**config.mk**
```make
export PLATFORM = ihp-sg13g2
export DESIGN_NAME = fetch_unit
export DESIGN_NICKNAME = d
export VERILOG_FILES = /design/src/rtl/cpu_pkg.sv /design/src/rtl/fetch_unit.sv
export SDC_FILE = /design/constraint.sdc
export NUM_CORES = 1
export LEC_CHECK = 0
export BUFFER_PORTS_ARGS = -buffer_cell sg13g2_buf_4
export CAP_MARGIN = 20
export CORE_MARGIN = 22
export CORE_UTILIZATION = 51
export CTS_CLUSTER_DIAMETER = 60
export DETAILED_ROUTE_END_ITERATION = 8
export HOLD_SLACK_MARGIN = 0.1
export PLACE_DENSITY_LB_ADDON = 0.12
export SLEW_MARGIN = 0
export SYNTH_ARGS = -nofsm -noshare
export SYNTH_HDL_FRONTEND = slang
export SYNTH_SLANG_ARGS = --single-unit
```
**constraint.sdc**
```tcl
create_clock -name clk -period 2.3 [get_ports clk]
set_input_delay 0.69 -clock clk [delete_from_list [all_inputs] [get_ports clk]]
set_output_delay 0.69 -clock clk [all_outputs]
set_load 0.03 [all_outputs]
```
**src/rtl/cpu_pkg.sv**
```systemverilog
// Shared CPU definitions: fetch-stage state encoding and default address width / reset PC.
package cpu_pkg;

  localparam int WIDTH_DEF = 8;
  localparam logic [WIDTH_DEF-1:0] RESET_PC_DEF = '0;

  typedef enum logic {
    S_RUN  = 1'b0,
    S_HALT = 1'b1
  } fetch_state_t;

endpackage

```
**src/rtl/fetch_unit.sv**
```systemverilog
// Instruction fetch stage: owns the PC, shares the memory port with execute-stage stores
// (stores win), hands instructions to decode over valid/ready. FETCH_ASSERT_EN adds assertions.
module fetch_unit
  import cpu_pkg::*;
#(
  parameter int WIDTH = WIDTH_DEF,
  parameter logic [WIDTH-1:0] RESET_PC = WIDTH'(RESET_PC_DEF)
) (
  input  logic               clk,
  input  logic               rst_n,
  output logic [WIDTH-1:0]   mem_addr,
  output logic               mem_we,
  output logic [2*WIDTH-1:0] mem_wdata,
  input  logic [2*WIDTH-1:0] mem_rdata,
  output logic               ir_valid,
  input  logic               ir_ready,
  output logic [2*WIDTH-1:0] ir_data,
  output logic [WIDTH-1:0]   ir_pc,
  input  logic               br_valid,
  input  logic [WIDTH-1:0]   br_target,
  input  logic               st_req,
  input  logic [WIDTH-1:0]   st_addr,
  input  logic [2*WIDTH-1:0] st_data,
  input  logic               halt_req,
  output logic               halted
);

  fetch_state_t       state, state_d;
  logic [WIDTH-1:0]   pc_p0, pc_d;
  logic               vld_p1, vld_d;
  logic [2*WIDTH-1:0] ir_data_p1, ir_data_d;
  logic [WIDTH-1:0]   ir_pc_p1, ir_pc_d;

  // Stage p0: shared memory port, store has priority over the fetch address
  always_comb begin
    mem_addr  = st_req ? st_addr : pc_p0;
    mem_we    = st_req && rst_n;
    mem_wdata = st_req ? st_data : '0;
  end

  always_comb begin
    state_d   = state;
    pc_d      = pc_p0;
    vld_d     = vld_p1;
    ir_data_d = ir_data_p1;
    ir_pc_d   = ir_pc_p1;
    case (state)
      S_RUN: begin
        if (halt_req) begin
          vld_d   = 1'b0;
          state_d = S_HALT;
          if (br_valid) pc_d = br_target;
        end else if (br_valid) begin
          pc_d  = br_target;
          vld_d = 1'b0;
        end else if (st_req) begin
          // The store steals this fetch slot; a consumed instruction is not replaced.
          if (vld_p1 && ir_ready) vld_d = 1'b0;
        end else if (!vld_p1 || ir_ready) begin
          ir_data_d = mem_rdata;
          ir_pc_d   = pc_p0;
          vld_d     = 1'b1;
          pc_d      = pc_p0 + 1'b1;
        end
      end
      S_HALT: begin
        vld_d = 1'b0;
        if (br_valid) begin
          pc_d    = br_target;
          state_d = S_RUN;
        end
      end
      default: state_d = S_RUN;
    endcase
  end

  // Stage p1: instruction register
  always_ff @(posedge clk) begin
    if (!rst_n) begin
      state      <= S_RUN;
      pc_p0      <= RESET_PC;
      vld_p1     <= 1'b0;
      ir_data_p1 <= '0;
      ir_pc_p1   <= '0;
    end else begin
      state      <= state_d;
      pc_p0      <= pc_d;
      vld_p1     <= vld_d;
      ir_data_p1 <= ir_data_d;
      ir_pc_p1   <= ir_pc_d;
    end
  end

  assign ir_valid = vld_p1;
  assign ir_data  = ir_data_p1;
  assign ir_pc    = ir_pc_p1;
  assign halted   = (state == S_HALT);

`ifdef FETCH_ASSERT_EN
  a_ir_hold: assert property (@(posedge clk) disable iff (!rst_n)
    ir_valid && !ir_ready && !br_valid && !halt_req |=> $stable(ir_valid) && $stable(ir_data));
  a_we_addr: assert property (@(posedge clk) disable iff (!rst_n)
    mem_we |-> !$isunknown(mem_addr));
  a_halt_empty: assert property (@(posedge clk) disable iff (!rst_n)
    halted |-> !ir_valid);
`endif

endmodule

```
Word-level counts from Yosys, hierarchy flattened
Cells that the tools add are included.
W data, S select, Z words.
{"block": "totals", "reg_bits": 34, "latch_bits": 0, "mem_bits_rw": 0, "mem_bits_ro": 0, "inputBits": 54, "out_inout_bits": 51, "elab_cells": 38, "memories": 0}
{"block": "op_classes", "n_addsub": 1, "n_mul": 0, "n_div": 0, "order_cmp": 0, "n_eq_ne": 4, "shift": 0, "n_mux": 17, "bitwise": 4, "reduce_logical": 7}
{"cell": "$mux W8", "count": 6}
{"cell": "$mux W16", "count": 1}
{"cell": "$pmux W8 S2", "count": 1}
{"cell": "$ne A5 B5 Y1 const B", "count": 2}
{"cell": "$add A8 B1 Y8 const B", "count": 1}
{"cell": "$ne A4 B4 Y1 const B", "count": 2}
{"cell": "$mux W1", "count": 7}
{"cell": "$reduce_and A5 Y1", "count": 1}
{"cell": "$not A1 Y1", "count": 4}
{"cell": "$pmux W1 S2", "count": 2}
{"cell": "$reduce_and A2 Y1", "count": 2}
{"cell": "$logic_and A1 B1 Y1", "count": 2}
{"cell": "$logic_not A1 Y1", "count": 1}
{"cell": "$logic_or A1 B1 Y1", "count": 1}

Logic depth before layout (Yosys ltp)
Gate-level depths: netlist (run 1).
{"block": "logic_depth", "ltp_word": 7, "ltp_mapped": 6, "depth_no_buf": 4}

Worst setup path after synthesis (run 1)
Ideal clock, no wire load.
{"block": "synth_path", "path_kind": "input-to-output", "startpoint": "in st_req", "endpoint": "out mem_addr[2]", "t_arrival_ns": 1.281, "required_time_ns": 1.610, "setup_slack_ns": 0.329, "stages": 3, "n_path_buf": 2, "cell_sequence": "buf_1 -> buf_1 -> o21ai_1"}
{"block": "synth_between", "elab_chain_cells": 1}
{"element": "start, declared", "line": "fetch_unit.sv:21", "rtl": "input logic st_req,"}
{"element": "$mux W8", "line": "fetch_unit.sv:36", "rtl": "mem_addr = st_req ? st_addr : pc_p0;"}
{"element": "end, declared", "line": "fetch_unit.sv:11", "rtl": "output logic [WIDTH-1:0] mem_addr,"}
No other way between the ends.

Worst setup path in the final report (run 1)
{"block": "layout_path", "startpoint": "in st_req", "endpoint": "out mem_wdata[7]"}
{"block": "layout_between", "elab_chain_cells": 1}
{"element": "$mux W16", "line": "fetch_unit.sv:38", "rtl": "mem_wdata = st_req ? st_data : '0;"}
{"element": "end, declared", "line": "fetch_unit.sv:13", "rtl": "output logic [2*WIDTH-1:0] mem_wdata,"}
No other way between the ends.

==> results of run 1 <==
-- critical path: cells and delay by family --
kind	cells	cell delay (ps)
and+or+nand+nor	1	110
buffers and inverters	4	420
-- worst max path at each step --
stage | depth (start not counted) | slack [ps] | start | endpoint
after floorplan | 3 | 330 | st_req | mem_addr[2]
after global placement | 5 | 400 | st_req | mem_wdata[8]
after detailed placement | 5 | 380 | st_req | mem_wdata[9]
after CTS | 5 | 380 | st_req | mem_wdata[9]
after global routing | 5 | 350 | st_req | mem_wdata[6]
final | 5 | 390 | st_req | mem_wdata[7]
-- cells in the final DEF, fill, tap and decap left out, drive strengths merged --
cell type	synthesis	final
a221oi	2	2
nand4	3	3
o21ai	16	16
dfrbpq	34	34
and3	1	1
a21oi	31	31
nand2	31	31
nand3	2	2
mux2	6	6
and4	1	1
inv	5	11
nor4	3	3
or2	1	1
nand2b	26	26
nor2b	2	2
and2	20	20
buf	14	134
xor2	2	2
a21o	3	3
nor3	2	2
a22oi	2	2
tiehi	1	34
xnor2	1	1
nor2	3	3
-- metrics by stage --
step / util, % / hold slack, ps / instance area (sq um)
after floorplan: - / 292 / 3580
after global placement: 79.8 / 295 / 5110
after detailed placement: 79.8 / 300 / 5110
after CTS: 82.4 / 313 / 5270
after global routing: 82.4 / 324 / 5270
final: 82.4 / 311 / 5270
-- per-layer routing --
layer | wire length, um | track usage [%] | share of wire (%)
Metal5 | 0 | 0 | 0
Metal4 | 144 | 0 | 1.6
Metal2 | 5140 | 21.9 | 58
Metal3 | 3560 | 11.1 | 40
-- registers in the layout (all words and copies together) (netlist names) --
signal and cells:
ir_data 16, ir_pc 8, pc_p0 8, halted 1
ir_valid 1
-- layout make-up --
cell class                 instances  area [sq um]
sequential                        34          1670
inverter                           5          27.2
clock buffer                       9           131
tie                               34           247
multi-input combinational        158          1500
clock inverter                     6          32.7
fill                             258          1130
timing repair buffer             125          1670
-- where the power goes --
part	switching, mW	internal [mW]	total, mW
sequential	0.0141	0.824	0.838
combinational	0.101	0.113	0.214
clock	0.151	0.151	0.302
total	0.267	1.09	1.35
-- logic make-up (layout without fill, tap and decap cells) --
| kind of cell | count (synthesis) | in the layout |
|---|---|---|
| XOR/XNOR | 3 | 3 |
| AND/OR/NAND/NOR | 95 | 95 |
| flip-flops | 34 | 34 |
| buffers and inverters | 19 | 145 |
| multiplexers | 6 | 6 |
| other | 1 | 34 |
| AO/OA/AOI/OAI | 54 | 54 |
==> reports/qor.csv, run 1 <==
metric;value;unit
status;finished, final reports clean;
arrival;1220;ps
nWellTaps;0;
worst_clock_skew;5.85;ps
grt_max_degree;9;
clock_sinks;34;
fin_ws;389;ps
p_leak;114;nW
holdCritStartpoint;ir_data[14]$_SDFFE_PN0P_;
antenna_left;0;
synth_area;0.00334;sq mm
place.gp.congestion;0.585;
r2r_end;ir_data[6]$_SDFFE_PN0P_;
place_inst;356;
drv_cap;0;
synth_comb_area_leader;simple AND/OR/NAND/NOR gates;
r2r.worst_path.cells;6;
synth_top_area_share;49.8;%
die_area;0.0156;sq mm
grt_usage;7.89;%
rows;21;
critPathLaunchType;primary input;
io_buffer_count;104;
synth_seq_area_share;49.8;%
cts_tree;done;
ys_types;28;
syn_avg_cell_area;15.8;sq um
hold_viol;0;
fmax;523;MHz
vias_per_cell;5.05;
power;1.35;mW
grt_pass1_wl;13300;um
drt-total-wl;8840;um
start_util;52.2;%
place_hpwl;7500;um
crit_slowest_cell;buf_4;
cts_made_buffers;9;
n_antenna_cell;0;
timing.rr.start;halted$_SDFF_PN0_;
place_ws;380;ps
cts_setup_buffers;0;
final_cells;371;
hold_path_class;reg -> reg;
root_buffer;buf_4;
crit_chain;buf_4 > buf_4 > buf_1 > and2_1 > buf_4;
cpPeakStageDelay;110;ps
tightest_slew;383;ps
synthSimpleGateAreaFrac;24.9;%
synth_area_leaders;dfrbpq_1 (50%), a21oi_1 (8.4%), nand2b_1 (7.1%);
antenna_found_initial;0;
first_pass_iters;4;
drv_slew;0;
yosys.area_share.xor_xnor;1.30;%
io_pins;105;
wl_per_cell;23.8;um
rrSetupSlack;1000;ps
path_max_fanout;7;
final.setup.tns;0;ps
holdPathEnd;ir_data[14]$_SDFFE_PN0P_;
fin_nets;421;
worstSetupPathType;in -> out;
synth_seq_cells;34;
worst_setup_path_end_kind;primary output;
required;1610;ps
clock_path_buffers;2;
drt_iter0_drc;89;
relSlewSlack;84.7;%
synth_compound_area_share;15.4;%
peakVddDrop;2.67;mV
dieWidth;125;um
rsz0062_at_grt;no;
power.density;257;mW/mm^2
fin_crit;1910;ps
clk_pin_slew_worst_paths;40;ps
min_period_over_period;83.1;%
setup_viol;0;
die_h;125;um
ys_warn_count;1;
overflow;0;
drv_fanout;0;
vias;1875;
synth.largest_area_cell;dfrbpq_1;
drc_errors;0;
grt_pass1_vias;1928;
synth-main-ff-cell;dfrbpq_1;
synth.area.mux_share;3.26;%
hold-path-cell-count;2;
yosysMostFrequentCell;dfrbpq_1;
cpMostUsedCell;buf_4;
netlist_top_cells_count;dfrbpq_1 (34), a21oi_1 (31), nand2_1 (31), nand2b_1 (26), and2_1 (20);
syn2layout_area_growth;57.7;%
cts_hold_buf;0;
drive_gt1_share;31.3;%
core_area;0.00640;sq mm
cts_resized;0;
clock_latency;230;ps
postSynthCellCount;212;
htreeDepth;3;
Note: power is estimated with default switching activity, not from simulation.
==> run 2: changes to the inputs <==
Settings changed: CORE_UTILIZATION 51 to 47.
Clock period 2.3 ns to 1.8 ns, I/O delays scaled along.
==> run 2 against run 1 <==
- utilization shrank 6.8 points
- global-route usage fell by 0.50 points
- flip-flop and latch count unchanged
- sequential power up 28%
- critical path type unchanged
- critical endpoint is now mem_addr[4]
- largest cell class unchanged
==> reports/qor.csv, run 2 (same netlist as run 1, synthesis figures left out) <==
metric;value;unit;change
status;finished, final reports clean;;
cts_tree;done;;
clock_latency;220;ps;about the same
antenna_left;0;;unchanged
overflow;0;;unchanged
final.setup.tns;0;ps;unchanged
path_buf_inv;3;;-1
holdWs;309;ps;-1.90 ps
peakVddDrop;4.23;mV;+58%
cts_setup_buffers;0;;unchanged
fmax;616;MHz;
io_buffer_count;104;;unchanged
switching_share;19.4;%;-0.30 points
hold_path_class;reg -> reg;;
power.density;327;mW/mm^2;+27%
p_leak;139;nW;+21%
vias_per_cell;4.92;;-2.6%
power.share.sequential;62.1;%;+0.2 points
syn2layout_area_growth;57.8;%;
place_area;0.00511;sq mm;+0.11%
die_h;128;um;+2.7%
cpPeakStageDelay;190;ps;+80 ps
cts_resized;0;;unchanged
p_sw;334;uW;+25%
clock_sinks;34;;unchanged
combPwrFrac;15.8;%;about the same
n_antenna_cell;0;;unchanged
dieWidth;128;um;+2.7%
grt_max_degree;9;;unchanged
path_delay_family;buffers and inverters;;
final_cell_area;0.00528;sq mm;+0.10%
drv_cap;0;;unchanged
relSlewSlack;84.7;%;about the same
final_cell_mix;buf_4 (113), dfrbpq_1 (34), tiehi (34);;
hold_viol;0;;unchanged
utilization;75.6;%;-6.8 points
crit_chain;buf_4 > buf_1 > mux2_1 > buf_4;;
worstSetupPathType;in -> out;;
rsz0062_at_grt;no;;
grt_pass1_wl;12900;um;-2.8%
root_buffer;buf_4;;
die_area;0.0165;sq mm;+5.5%
first_pass_iters;4;;unchanged
drive_gt1_share;30.6;%;-0.70 points
antenna_found_initial;0;;unchanged
rows;22;;+4.8%
fin_nets;423;;+0.48%
final_common_cell;buf_4;;
htreeDepth;3;;unchanged
core_area;0.00699;sq mm;+9.1%
drt_iter0_drc;57;;-36%
wl_per_cell;23.3;um;-2.2%
grt_usage;7.40;%;-0.50 points
start_util;47.9;%;-4.4 points
io_pins;105;;unchanged
min_period_over_period;90.2;%;
required;1260;ps;-350 ps
clk_pin_slew_worst_paths;40;ps;about the same
grt_pass1_vias;1897;;-1.6%
crit_slowest_cell;mux2_1;;
largest_reg_flops;16;;unchanged
place_hpwl;7360;um;-1.9%
cts_made_buffers;9;;unchanged
path_max_fanout;8;;+1
critPathLaunchType;primary input;;
cpMostUsedCell;buf_4;;
cts_hold_buf;0;;unchanged
drc_errors;0;;unchanged
fin_crit;1620;ps;
drv_slew;0;;unchanged
setup_viol;0;;unchanged
worst_setup_path_end_kind;primary output;;
place.gp.congestion;0.566;;-3.4%
worst_clock_skew;4.84;ps;-1.01 ps
vias;1837;;-2.0%
p_int;1.39;mW;+28%
drv_fanout;0;;unchanged
arrival;1080;ps;-140 ps
nWellTaps;0;;unchanged
drt-total-wl;8690;um;-1.7%
clkPwrFrac;22.1;%;-0.2 points
clock_path_buffers;2;;unchanged
tightest_slew;383;ps;+0.401 ps
==> run 2: cell types whose count changed in the layout (fill, tap and decap cells not counted) <==
| cell | before | now |
|---|---|---|
| buf_1 | 19 | 23 |
| buf_2 | 1 | 0 |
| buf_4 | 114 | 113 |
==> run 2: tightest hold or removal path, stage by stage (launching register included) <==
cell and delay, ps:
dfrbpq_1 180, nand2b_1 40, a21oi_1 50
==> run 2: metrics by stage <==
step                      setup slack [ps]  total power [mW]  instances
final                                  176              1.72        373
after global routing                   125              1.78        373
after CTS                              170              1.74        373
after detailed placement               164              1.36        358
after global placement                 186              1.35        358
after floorplan                        129              1.21        245
==> run 2: final timing paths <==
path	startpoint	end	slack, ps	depth (start not counted)
max	st_req	mem_addr[4]	180	4
min	ir_data[11]$_SDFFE_PN0P_	ir_data[11]$_SDFFE_PN0P_	310	2
max reg2reg	halted$_SDFF_PN0_	ir_data[6]$_SDFFE_PN0P_	560	6
min reg2reg	ir_data[11]$_SDFFE_PN0P_	ir_data[11]$_SDFFE_PN0P_	310	2
==> run 2: cell type report <==
class,count,area [sq um]
clock buffers,9,131
clock inverters,6,32.7
fillers,357,1710
inverters,5,27.2
multi-input cells,158,1500
flip-flops and latches,34,1670
tie cells,34,247
repair buffers,127,1680
==> run 2: power groups by stage <==
stage	clock network (mW)	registers, mW	logic, mW
floorplan	0	1.09	0.119
global placement	0	1.08	0.269
detailed placement	0	1.08	0.273
CTS	0.391	1.07	0.274
global route	0.419	1.07	0.293
finish	0.381	1.07	0.273
==> run 2: metal layers <==
| layer | share of wire (%) | vias up | track usage (%) | wire length, um |
|---|---|---|---|---|
| Metal3 | 41 | 36 | 10.7 | 3530 |
| Metal1 | - | 1022 | - | - |
| Metal2 | 58 | 779 | 20.2 | 5000 |
| Metal5 | 0 | - | 0 | 0 |
| Metal4 | 1.8 | 0 | 0 | 156 |
